--- config.mk ---
export PLATFORM = ihp-sg13g2
export DESIGN_NAME = div_ratio_monitor
export DESIGN_NICKNAME = d
export VERILOG_FILES = /design/src/rtl/div_ratio_monitor.sv
export SDC_FILE = /design/constraint.sdc
export NUM_CORES = 1
export LEC_CHECK = 0
export ABC_AREA = 1
export BUFFER_PORTS_ARGS = -buffer_cell sg13g2_buf_2
export CAP_MARGIN = 20
export CORE_MARGIN = 20
export CORE_UTILIZATION = 58
export CTS_CLUSTER_SIZE = 6
export DETAILED_ROUTE_END_ITERATION = 16
export GPL_TIMING_DRIVEN = 1
export PLACE_DENSITY = 0.92
export SLEW_MARGIN = 20
export SYNTH_ARGS = -nofsm -noshare
export SYNTH_HDL_FRONTEND = slang
export SYNTH_SLANG_ARGS = --single-unit
--- constraint.sdc ---
create_clock -name i_ref_clk -period 1.59 [get_ports i_ref_clk]
set_input_delay 0.318 -clock i_ref_clk [delete_from_list [all_inputs] [get_ports i_ref_clk]]
set_output_delay 0.318 -clock i_ref_clk [all_outputs]
set_load 0.02 [all_outputs]
--- src/rtl/div_ratio_monitor.sv ---
// Measures the period and high-phase length of a divided clock sampled in the
// reference domain, and reports lock, ratio change, stall and mismatch status.
module div_ratio_monitor #(
    parameter int unsigned LOCK_CNT = 2
) (
    input  logic       i_ref_clk,
    input  logic       i_rst,
    input  logic       i_mon_en,
    input  logic       i_div_clk_smp,
    input  logic [7:0] i_exp_ratio,
    output logic [7:0] o_ratio,
    output logic [7:0] o_high_cnt,
    output logic       o_valid,
    output logic       o_lock,
    output logic       o_err,
    output logic       o_timeout,
    output logic       o_mismatch
);

    typedef enum logic [1:0] {IDLE, SYNC, MEASURE, LOCKED} state_t;

    state_t     state_q;
    logic       prevSmp_q;
    logic [7:0] periodCnt_q;
    logic [7:0] highCnt_q;
    logic [4:0] matchCnt_q;
    logic [7:0] ratio_q;
    logic [7:0] highOut_q;
    logic       valid_q;
    logic       lock_q;
    logic       err_q;
    logic       timeout_q;
    logic       mismatch_q;

    logic       rise_d;
    logic [7:0] period_d;
    logic       periodSame_d;
    logic [4:0] matchCnt_d;
    logic       lockHit_d;

    // Lock is judged on the run length before this capture, so the first
    // capture after SYNC never counts as a repeat of a stale o_ratio.
    always_comb begin
        rise_d       = i_div_clk_smp & ~prevSmp_q;
        period_d     = periodCnt_q + 8'd1;
        periodSame_d = (period_d == ratio_q);
        matchCnt_d   = 5'd1;
        if (periodSame_d) begin
            matchCnt_d = (matchCnt_q == 5'h1F) ? matchCnt_q : matchCnt_q + 5'd1;
        end
        lockHit_d    = periodSame_d && (matchCnt_q >= 5'(LOCK_CNT));
    end

    always_ff @(posedge i_ref_clk) begin
        if (i_rst) begin
            state_q     <= IDLE;
            prevSmp_q   <= 1'b0;
            periodCnt_q <= 8'd0;
            highCnt_q   <= 8'd0;
            matchCnt_q  <= 5'd0;
            ratio_q     <= 8'd0;
            highOut_q   <= 8'd0;
            valid_q     <= 1'b0;
            lock_q      <= 1'b0;
            err_q       <= 1'b0;
            timeout_q   <= 1'b0;
            mismatch_q  <= 1'b0;
        end else begin
            prevSmp_q  <= i_div_clk_smp;
            valid_q    <= 1'b0;
            err_q      <= 1'b0;
            timeout_q  <= 1'b0;
            mismatch_q <= lock_q && (ratio_q != i_exp_ratio);
            if (!i_mon_en) begin
                state_q     <= IDLE;
                lock_q      <= 1'b0;
                mismatch_q  <= 1'b0;
                periodCnt_q <= 8'd0;
                highCnt_q   <= 8'd0;
                matchCnt_q  <= 5'd0;
            end else begin
                case (state_q)
                    IDLE: begin
                        state_q <= SYNC;
                    end
                    SYNC: begin
                        if (rise_d) begin
                            periodCnt_q <= 8'd0;
                            highCnt_q   <= {7'd0, i_div_clk_smp};
                            state_q     <= MEASURE;
                        end
                    end
                    MEASURE, LOCKED: begin
                        if (rise_d) begin
                            ratio_q     <= period_d;
                            highOut_q   <= highCnt_q;
                            valid_q     <= 1'b1;
                            periodCnt_q <= 8'd0;
                            highCnt_q   <= 8'd1;
                            matchCnt_q  <= matchCnt_d;
                            if (state_q == MEASURE) begin
                                if (lockHit_d) begin
                                    state_q <= LOCKED;
                                    lock_q  <= 1'b1;
                                end
                            end else if (!periodSame_d) begin
                                err_q   <= 1'b1;
                                lock_q  <= 1'b0;
                                state_q <= MEASURE;
                            end
                        end else if (periodCnt_q == 8'hFF) begin
                            // Stalled input: give up on this period and resynchronise.
                            timeout_q   <= 1'b1;
                            lock_q      <= 1'b0;
                            matchCnt_q  <= 5'd0;
                            periodCnt_q <= 8'd0;
                            highCnt_q   <= 8'd0;
                            state_q     <= SYNC;
                        end else begin
                            periodCnt_q <= periodCnt_q + 8'd1;
                            highCnt_q   <= highCnt_q + {7'd0, i_div_clk_smp};
                        end
                    end
                    default: begin
                        state_q <= IDLE;
                    end
                endcase
            end
        end
    end

    assign o_ratio    = ratio_q;
    assign o_high_cnt = highOut_q;
    assign o_valid    = valid_q;
    assign o_lock     = lock_q;
    assign o_err      = err_q;
    assign o_timeout  = timeout_q;
    assign o_mismatch = mismatch_q;

endmodule
* Yosys cells after proc, flatten, opt, wreduce, memory -nomap -nowiden
Index checks and enable logic that the tools add are counted.
** Operators by class
- $add $sub $neg :: 3
- $mul :: 0
- Divide/modulo/power cells :: 0
- $lt $le $gt $ge :: 1
- Eq/ne operators :: 14
- Shift operators :: 0
- Multiplexer cells :: 27
- Bitwise operators :: 5
- Reduce and logical (&&, ||, !) cells :: 15
** Operators by type and width (count)
- $mux 8 :: 6
- $pmux 8 s2 :: 2
- $mux 5 :: 4
- $mux 2 :: 6
- $ne 3x3->1 const B :: 3
- $add 8x1->8 :: 1
- $add 8x1->8 const B :: 1
- $eq 8x8->1 :: 1
- $eq 8x8->1 const B :: 1
- $mux 1 :: 8
- $ne 4x4->1 const B :: 2
- $ne 8x8->1 :: 1
- $reduce_and 4->1 :: 2
- $pmux 2 s3 :: 1
- $reduce_and 3->1 :: 2
- $add 5x1->5 const B :: 1
- $eq 5x5->1 const B :: 1
- $ge 5x2->1 const B :: 1
- $reduce_or 5->1 :: 1
- $eq 2x2->1 const B :: 2
- $not 1->1 :: 4
- $reduce_bool 2->1 :: 2
- $reduce_or 2->1 :: 2
- $reduce_or 4->1 :: 1
- other kinds (8) :: 9
** Storage, ports and cells
- Flip-flop bits (word level) :: 45
- Bits in latches :: 0
- Bits in writable memories :: 0
- Bits in read-only memories :: 0
- Bits of input ports :: 12
- Output and inout bits :: 21
- Word-level logic and storage cells :: 77
- Memories :: 0

* Depth between registers and ports, before layout
Gate-level depths: netlist of the first run.
- Word-level depth :: 7
- Gate-level depth with buffers :: 17

* Worst setup path before layout of the first run
Ideal clock, no wire load.
- Path type :: register to register
- Start :: register periodCnt_q[0]
- End :: register matchCnt_q[0]
- Library setup time :: 120 ps
- Data arrival time :: 1299 ps
- Data required time :: 1470 ps
- Path slack :: 171 ps
- Cell stages (with the launch flop) :: 15
- Clock period less this slack :: 1419 ps
- Cell sequence :: dfrbpq_1 buf_8 nand3_1 nor2_2 nand3_1 nand2_1 nand2_1 xnor2_1 nor2_1 nand3_1 nand2_2 nand2_2 nand2_1 nand2_1 nor2_2
** On the way
- Cells in the longest elaborated chain, start to end :: 4
- Elaborated cells between the ends (all ways) :: 8
- Classes of those cells :: add/sub (1); eq/ne (3); mux (2); reduce/logical (2)
** RTL lines
- start, declared :: line 24 : logic [7:0] periodCnt_q;
- start signal, assigned :: line 120 : periodCnt_q <= periodCnt_q + 8'd1;
- $add 8x1->8 :: line 45 : period_d = periodCnt_q + 8'd1;
- $eq 8x8->1 :: line 46 : periodSame_d = (period_d == ratio_q);
- $ne 3x3->1 (no source line) / $mux 5 (equally long branches)
- $reduce_and 3->1 (no source line) / $mux 5 (equally long branches)
- end signal, assigned :: line 100 : matchCnt_q <= matchCnt_d;
- end, declared :: line 26 : logic [4:0] matchCnt_q;
Parallel ways exist; a longest one is shown, timed or not.
A chain may end at the register's enable or synchronous reset.

* Worst setup path in the final report of the first run
- Start :: register periodCnt_q[2]
- End :: register matchCnt_q[2]
Same word-level chain as after synthesis.

==> impl_metrics.tcl, run 1 <==
set metrics [dict create \
    outcome "complete, no violations" \
    final.setup.tns_ns 0 \
    rsz0062_at_grt "yes" \
    nWellTaps 0 \
    fillers 343 \
    syn_area_mm2 0.00434 \
    hold_viol_final 0 \
    dr.pass1.iters 4 \
    ys_ff_latch 45 \
    setup_viol 0 \
    dpl.hpwl_um 6410 \
    grt_use_total_pct 7.14 \
    grt_pass1_vias 2129 \
    synth_top_cell_by_area "dfrbpq_1" \
    critPathSlowestCell "dfrbpq_1" \
    max_freq_mhz 629 \
    clk_pin_slew_ns 0.05 \
    synth_common_cells "inv_1, dfrbpq_1, nand2_1, nor2_1, a21oi_1" \
    worst-setup-path-type "flop to flop" \
    yosysUniqueCellTypes 22 \
    postRouteAntennaNets 0 \
    synthDominantCellAreaShare_pct 50.8 \
    die_y_um 126 \
    powerDensity_mw_per_mm2 399 \
    drv_slew 0 \
    io_buffers 32 \
    clk_latency_ns 0.23 \
    grt_pass1_wl_um 12700 \
    synth_most_common_cell "inv_1" \
    globalRouteOverflowTotal 0 \
    cts.sinks 45 \
    relSlewSlack_pct 90.2 \
    final_nets 415 \
    syn_to_final_growth_pct 20.5 \
    drive_gt1_share_pct 14.9 \
    hold_class "input port to flop" \
    hold_depth 2 \
    min_period_ns 1.59 \
    fanout_violations 0 \
    drc 0 \
    hold_end "prevSmp_q$_SDFF_PP0_" \
    rrSetupSlack_ns 0.001 \
    critical_path_buf_inv_count 0 \
    wl_um 8170 \
    pre_cts_slack_ns 0.0238 \
    cts_buffer_depth 2 \
    yosys_warnings 1 \
    critPathCaptureType "flop" \
    critical-path-top-delay-family "simple AND/OR/NAND/NOR gates" \
    worst-path-stages 11 \
    cp.arrival_ns 1.68 \
    critPathMaxStageDelay_ns 0.21 \
    fin_worst_skew_ns 0.00808 \
    utilization_pct 73.1 \
    r2r-end "matchCnt_q[2]$_SDFFE_PP0P_" \
    cts_tree "built" \
    reg2regPathDepth 11 \
    fin_ws_ns 0.00117 \
    cts-root-buf "buf_4" \
    critPathLaunchType "flop" \
    antenna_cells 0 \
    tightest_slew_ns 0.247 \
    fp-row-count 22 \
    grt_max_degree 9 \
    crit_path_max_fanout 4 \
    fin_crit_sh_pct 99.9 \
    crit_chain "nand3_1 -> nor2_2 -> nand4_1 -> nand2_1 -> nand2_2 -> xnor2_1 -> nand2_2 -> nor2_2 -> nand2_1 -> nand2b_1 -> a21oi_1" \
    hold_buffers 0 \
    h-tree-depth 3 \
    num_vias 2212 \
    synth_area_per_cell_um2 14.5 \
    multiInputGateArea_mm2 0.00183 \
    routed_via_density 5.48 \
    drt_iter0_markers 128 \
    fp.dieArea_mm2 0.0160 \
    ir_worst_vdd_mv 5.39 \
    drv_cap 0 \
    start_util_pct 60.7 \
    hp-start "i_rst" \
    core_area_mm2 0.00715 \
    synth_cells 300 \
    ys.flop_type "dfrbpq_1" \
    holdWs_ns 0.228 \
    cts-buffers-inserted 9 \
    gp_congestion 0.497 \
    seq_area_frac_synth_pct 50.8 \
    leakagePower_nw 141 \
    ios 33 \
    synthTopCellsByArea "dfrbpq_1, nand2_1, nor2_1" \
    antenna_found_initial 0 \
    die_x_um 126 \
    power_mw 2.08 \
    wl_per_cell_um 20.2 \
    crit_required_ns 1.68 \
    timing.rr.start "periodCnt_q[2]$_SDFFE_PP0P_" \
    seq_area_mm2 0.00221 \
]
## worst max path at each step
stage | from | endpoint
final | periodCnt_q[2]$_SDFFE_PP0P_ | matchCnt_q[2]$_SDFFE_PP0P_
after CTS | periodCnt_q[0]$_SDFFE_PP0P_ | matchCnt_q[2]$_SDFFE_PP0P_
after global placement | i_div_clk_smp | o_ratio[0]$_SDFFE_PP0P_
after global routing | periodCnt_q[0]$_SDFFE_PP0P_ | matchCnt_q[2]$_SDFFE_PP0P_
after detailed placement | periodCnt_q[0]$_SDFFE_PP0P_ | o_lock$_SDFFE_PP0P_
after floorplan | periodCnt_q[0]$_SDFFE_PP0P_ | matchCnt_q[0]$_SDFFE_PP0P_
## layer usage
layer	global-route usage [%]	routed length, um	vias up
Metal1	-	-	1170
Metal2	19.6	4400	958
Metal3	9.97	3220	79
Metal4	0.269	499	5
Metal5	0	49	-
## logic make-up (layout without fill, tap and decap cells)
kind of cell	Yosys count	count (layout)	share of synthesized area [%]
buf+inv	53	113	7.32
compound gates	55	55	12.2
flops	45	45	50.8
other cells	1	45	0.167
simple gates	132	132	24.8
xor+xnor	14	14	4.68
## registers in the layout (all words and copies together) (netlist names), 2 cells and up
name,cells
o_ratio,8
state_q,2
periodCnt_q,8
matchCnt_q,5
o_high_cnt,8
highCnt_q,8
## power by group
group	internal [mW]	switching, mW
clock network	0.214	0.252
registers	1.54	0.00339
logic	0.0244	0.0559
## per-stage QoR
| step | area, um2 | cells |
|---|---|---|
| 2_1_floorplan | 4660 | 344 |
| 3_3_place_gp | 5010 | 387 |
| 3_5_place_dp | 5010 | 387 |
| 4_1_cts | 5160 | 399 |
| 5_1_grt | 5230 | 404 |
| 6_report | 5230 | 404 |
## layout by cell type, fill, tap and decap left out
master    synthesis  routed
xnor2_1          12      12
o21ai_1          19      19
nand3_1          18      18
nor2_2            3       8
buf_4             0       9
xor2_1            2       2
nor2b_1           3       3
a221oi_1          3       3
tiehi             1      45
nand2_2           6       8
nand4_1           5       5
buf_2             0      33
a22oi_1           5       5
a21oi_1          27      27
nor2_1           39      34
a21o_1            1       1
nand2b_1          4       4
inv_1            46      49
nor3_1            9       9
buf_1             6      22
nand2_1          43      41
dfrbpq_2          0       2
nor4_1            2       2
dfrbpq_1         45      43
## area by class of cell
cell class | count | area share (%)
Multi-Input combinational cell | 201 | 35.1
Sequential cell | 45 | 42.3
Inverter | 46 | 4.79
Clock inverter | 3 | 0.313
Tie cell | 45 | 6.25
Clock buffer | 9 | 2.50
Timing Repair Buffer | 55 | 8.78
## repair_timing
action / in CTS / in global routing
gates resized for setup: 1 / 8
setup buffers: 0 / 5
pin swaps: 0 / 10
setup endpoints to repair: 5 / 8
gates cloned: 0 / 0
Note: power is estimated with default switching activity, not from simulation.
==> inputs of run 2 (changes only) <==
- CORE_MARGIN: 20 -> default
- CTS_BUF_LIST: default -> sg13g2_buf_4 sg13g2_buf_8 sg13g2_buf_16
==> run 2 against run 1 <==
The flow now finishes with violations (negative setup slack). Clock power fell by 0.9%. Design area rose by 3.5%. Count of clock-buffer cells in the layout did not move.
==> impl_metrics.tcl, run 2 (synthesis gave the netlist of run 1 again) <==
set metrics [dict create \
    io_buffers 32 \
    tightest_slew_ns 0.239 \
    postRouteAntennaNets 0 \
    cts-root-buf "buf_4" \
    clk_latency_ns 0.23 \
    final.setup.tns_ns -0.303 \
    wl_um 9010 \
    powerDensity_mw_per_mm2 386 \
    setup_viol 8 \
    rsz0062_at_grt "yes" \
    max_freq_mhz 606 \
    crit_path_max_fanout 6 \
    wl_per_cell_um 21.8 \
    grt_pass1_wl_um 12900 \
    antenna_found_initial 0 \
    layout_common_cells "inv_1, tiehi, dfrbpq_1" \
    antenna_cells 0 \
    utilization_pct 75.7 \
    fp-row-count 22 \
    cts.sinks 45 \
    cts-buffers-inserted 9 \
    cts_buffer_depth 2 \
    leakagePower_nw 140 \
    drv_slew 0 \
    final-instance-count-excl-fill 413 \
    clk_pin_slew_ns 0.05 \
    worst-setup-path-type "flop to flop" \
    drive_gt1_share_pct 20.1 \
    cts_tree "built" \
    fanout_violations 0 \
    ios 33 \
    holdWs_ns 0.227 \
    critPathLaunchType "flop" \
    final_nets 424 \
    fp.dieArea_mm2 0.0148 \
    grt_pass1_vias 2161 \
    nWellTaps 0 \
    die_y_um 121 \
    outcome "finished with violations" \
    start_util_pct 60.7 \
    hold_buffers 0 \
    core_area_mm2 0.00715 \
    dpl.hpwl_um 6410 \
    grt_max_degree 9 \
    globalRouteOverflowTotal 0 \
    syn_to_final_growth_pct 24.7 \
    dr.pass1.iters 4 \
    place_inst 386 \
    drt_iter0_markers 154 \
    drv_cap 0 \
    routed_via_density 5.74 \
    fin_crit_sh_pct 104 \
    critPathCaptureType "flop" \
    grt_use_total_pct 7.93 \
    hold_viol_final 0 \
    hold_class "input port to flop" \
    min_period_ns 1.65 \
    fin_worst_skew_ns 0.00472 \
    num_vias 2370 \
    relSlewSlack_pct 90.4 \
    violations "negative setup slack" \
    die_x_um 121 \
    drc 0 \
    gp_congestion 0.478 \
    final_common_cell "inv_1" \
    cp.arrival_ns 1.76 \
    crit_required_ns 1.70 \
    ir_worst_vdd_mv 5.89 \
    power_mw 2.09 \
    fin_ws_ns -0.0609 \
    h-tree-depth 3 \
]
## run 2: changes by cell type in the layout (fill, tap and decap cells not counted), moves of 2 or more
cell     delta
buf_2       +4
nand2_1    -13
buf_1       +2
buf_8       +3
nand2_2    +13
## run 2: metrics by stage
step | area (um2) | setup WS (ns)
finish | 5410 | -0.0609
global route | 5410 | -0.162
detailed placement | 5040 | -0.0293
floorplan | 4660 | 0.171
CTS | 5190 | 0.0106
global placement | 5040 | 0.0962
## run 2: critical path: stages, from the launching register on
cell	delay, ns
dfrbpq_2	0.23
nand3_1	0.15
nor2_2	0.10
buf_1	0.09
nand4_1	0.09
buf_2	0.13
nand2_2	0.04
nand2_2	0.06
xnor2_1	0.16
nand2_2	0.13
buf_1	0.10
o21ai_1	0.11
nand2_2	0.08
nand2_2	0.04
nor2_2	0.03
## run 2: worst paths after layout
path / from / end / slack [ns] / cells past startpoint
worst max-delay path: periodCnt_q[0]$_SDFFE_PP0P_ / matchCnt_q[0]$_SDFFE_PP0P_ / -0.06 / 14
worst min-delay path: i_rst / prevSmp_q$_SDFF_PP0_ / 0.23 / 2
worst max register to register: periodCnt_q[0]$_SDFFE_PP0P_ / matchCnt_q[0]$_SDFFE_PP0P_ / -0.06 / 14
worst min register to register: highCnt_q[1]$_SDFFE_PP0P_ / highCnt_q[1]$_SDFFE_PP0P_ / 0.30 / 2
## run 2: report_power, final
part | switching (mW) | internal, mW | total (mW)
Clock | 0.248 | 0.214 | 0.462
Combinational | 0.0598 | 0.0261 | 0.0859
Sequential | 0.00380 | 1.54 | 1.54
Total | 0.312 | 1.78 | 2.09
## run 2: metal layers
metal | routed length (um) | global-route usage (%) | share of wire [%]
Metal2 | 5010 | 21.1 | 56
Metal5 | 9 | 0 | 0.10
Metal4 | 583 | 0.226 | 6.5
Metal3 | 3410 | 11.6 | 38
## run 2: what timing repair did
| action | in CTS | in global routing |
|---|---|---|
| setup endpoints to repair | 7 | 13 |
| pin swaps | 0 | 8 |
| gates resized for setup | 1 | 28 |
| setup buffers | 0 | 15 |
## run 2: layout make-up
cell class	count	area (um2)
flip-flops and latches	45	2210
multi-input cells	201	1890
fillers	308	1740
repair buffers	64	581
tie cells	45	327
inverters	46	250
clock buffers	9	131
clock inverters	3	16.3
==> inputs of run 3 (changes only) <==
--- a/config.mk
+++ b/config.mk
@@ -15,2 +15,3 @@
 export GPL_TIMING_DRIVEN = 1
+export MAX_ROUTING_LAYER = Metal4
 export PLACE_DENSITY = 0.92
@@ -20 +21,2 @@
 export SYNTH_SLANG_ARGS = --single-unit
+export TNS_END_PERCENT = 30
==> constraint.sdc (replaced) <==
create_clock -name i_ref_clk -period 1.59 [get_ports i_ref_clk]
set_input_delay 0.0795 -clock i_ref_clk [delete_from_list [all_inputs] [get_ports i_ref_clk]]
set_output_delay 0.0795 -clock i_ref_clk [all_outputs]
set_load 0.02 [all_outputs]
==> run 3 against run 2 <==
The run still ends with negative setup slack unresolved. Cell count down 2.7%. Count of clock-buffer cells in the layout unchanged. Maximum frequency increased by 1.9%. Die area did not move. Via count fell by 4.0%. Worst setup slack better by 0.031 ns. Hold slack got worse by 0.17 ns. Register-to-register slack gained 0.03 ns. Critical path depth grew 1. Design area decreased by 2.0%. Critical path type unchanged. Critical endpoint is now o_lock$_SDFFE_PP0P_. Largest power group unchanged.
==> impl_metrics.tcl, run 3 (synthesis gave the netlist of run 1 again) <==
set metrics [dict create \
    outcome "finished with violations" \
    violations "negative setup slack" \
    relSlewSlack_pct 90.8 \
    cts-buffers-inserted 9 \
    drive_gt1_share_pct 20.4 \
    drv_slew 0 \
    core_area_mm2 0.00715 \
    postRouteAntennaNets 0 \
    rsz0062_at_grt "yes" \
    worst-setup-path-type "flop to flop" \
    rrSetupSlack_ns -0.03 \
    fin_crit_sh_pct 102 \
    drt_iter0_markers 202 \
    final_nets 413 \
    r2r-end "o_lock$_SDFFE_PP0P_" \
    fillers 307 \
    syn_to_final_growth_pct 22.1 \
    globalRouteOverflowTotal 0 \
    timing.rr.start "periodCnt_q[0]$_SDFFE_PP0P_" \
    crit_end "o_lock$_SDFFE_PP0P_" \
    reg2regPathDepth 15 \
    critPathCaptureType "flop" \
    min_period_ns 1.62 \
    leakagePower_nw 145 \
    dr_wl_metal3_um 3240 \
    drv_cap 0 \
    ios 33 \
    wl_um 8320 \
    num_vias 2275 \
    fin_worst_skew_ns 0.00752 \
    ir_worst_vdd_mv 2.24 \
    clk_pin_slew_ns 0.05 \
    cts.sinks 45 \
    fanout_violations 0 \
    pre_cts_slack_ns -0.0182 \
    cts_buffer_depth 2 \
    power_mw 2.09 \
    critPathLaunchType "flop" \
    dr.pass1.iters 5 \
    max_freq_mhz 617 \
    grt_pass1_wl_um 12800 \
    die_x_um 121 \
    grt_max_degree 9 \
    gp_congestion 0.591 \
    grt_use_total_pct 10.7 \
    io_buffers 32 \
    final_common_cell "inv_1" \
    crit_path_start "periodCnt_q[0]$_SDFFE_PP0P_" \
    cts_tree "built" \
    setup_viol 3 \
    cp.arrival_ns 1.74 \
    routed_via_density 5.66 \
    layout_common_cells "inv_1, tiehi, dfrbpq_1" \
    nWellTaps 0 \
    antenna_found_initial 0 \
    dpl.hpwl_um 6250 \
    start_util_pct 60.7 \
    wl_metal4_um 472 \
    drc 0 \
    fin_ws_ns -0.0297 \
    wl_metal2_um 4610 \
    place_inst 383 \
    h-tree-depth 3 \
    fp-row-count 22 \
    top_layer "Metal4" \
    hold_class "input port to flop" \
    hold_viol_final 0 \
    die_y_um 121 \
    final-instance-count-excl-fill 402 \
    cts-root-buf "buf_4" \
    wl_per_cell_um 20.7 \
    crit_required_ns 1.71 \
    grt_pass1_vias 2166 \
    fp.dieArea_mm2 0.0148 \
    tightest_slew_ns 0.231 \
    clk_latency_ns 0.24 \
    antenna_cells 0 \
    crit_path_max_fanout 6 \
    powerDensity_mw_per_mm2 394 \
]
## run 3: cell types whose count changed in the layout (fill, tap and decap cells not counted), sizes merged
cell | previous run | this run
dlygate4sd3 | 0 | 1
buf | 73 | 61
## run 3: worst min path at each step
stage / slack [ns] / depth (start not counted) / to / from
after detailed placement: 0.23 / 2 / prevSmp_q$_SDFF_PP0_ / i_rst
after CTS: 0.04 / 3 / prevSmp_q$_SDFF_PP0_ / i_div_clk_smp
final: 0.05 / 3 / prevSmp_q$_SDFF_PP0_ / i_div_clk_smp
after global placement: 0.22 / 2 / prevSmp_q$_SDFF_PP0_ / i_rst
after global routing: 0.05 / 3 / prevSmp_q$_SDFF_PP0_ / i_div_clk_smp
after floorplan: 0.14 / 1 / prevSmp_q$_SDFF_PP0_ / i_rst
## run 3: final cells by class
class / count / area, um2 / area share, %
sequential: 45 / 2210 / 41.7
multi-input combinational: 201 / 1900 / 35.8
timing repair buffer: 53 / 466 / 8.80
tie: 45 / 327 / 6.16
inverter: 46 / 250 / 4.73
clock buffer: 9 / 131 / 2.47
clock inverter: 3 / 16.3 / 0.308
## run 3: layer usage
layer,vias up,track usage [%]
Metal1,1161,-
Metal2,1028,21.3
Metal3,86,10.8
Metal4,0,0.129
Metal5,-,-
## run 3: critical path, cell delays in order, from the launching register on
cell and delay [ns]:
dfrbpq_2 0.21, nand3_1 0.13, nor2_2 0.11, buf_1 0.09, nand2_2 0.07, nand2_1 0.07, nand2_2 0.08, xnor2_1 0.10
nand2_2 0.07, nor2_2 0.11, nand3_1 0.12, nand2_2 0.10, nand2_2 0.09, nand2_2 0.04, nand2_2 0.05, nor2_2 0.05
## run 3: timing repair
| action | 4_1_cts | 5_1_grt |
|---|---|---|
| endpoints found under the setup margin | 6 | 12 |
| hold buffers | 1 | 0 |
| resized for setup | 1 | 28 |
| pin swaps | 0 | 12 |
| endpoints found under the hold margin | 1 | 0 |
| setup buffers | 0 | 6 |
## run 3: power by group
| group | total [mW] | internal, mW | switching, mW |
|---|---|---|---|
| Combinational | 0.0834 | 0.0257 | 0.0576 |
| Clock | 0.464 | 0.214 | 0.250 |
| Sequential | 1.54 | 1.54 | 0.00363 |
## run 3: per-stage QoR
step                instance area [um2]  hold slack (ns)  utilization, %  setup TNS (ns)
detailed placement                 4980            0.231            69.8         -0.0288
finish                             5300           0.0550            74.1         -0.0431
floorplan                          4660            0.135               -               0
CTS                                5150           0.0395            72.1               0
global placement                   4980            0.217            69.8               0
global route                       5300           0.0528            74.1          -0.942
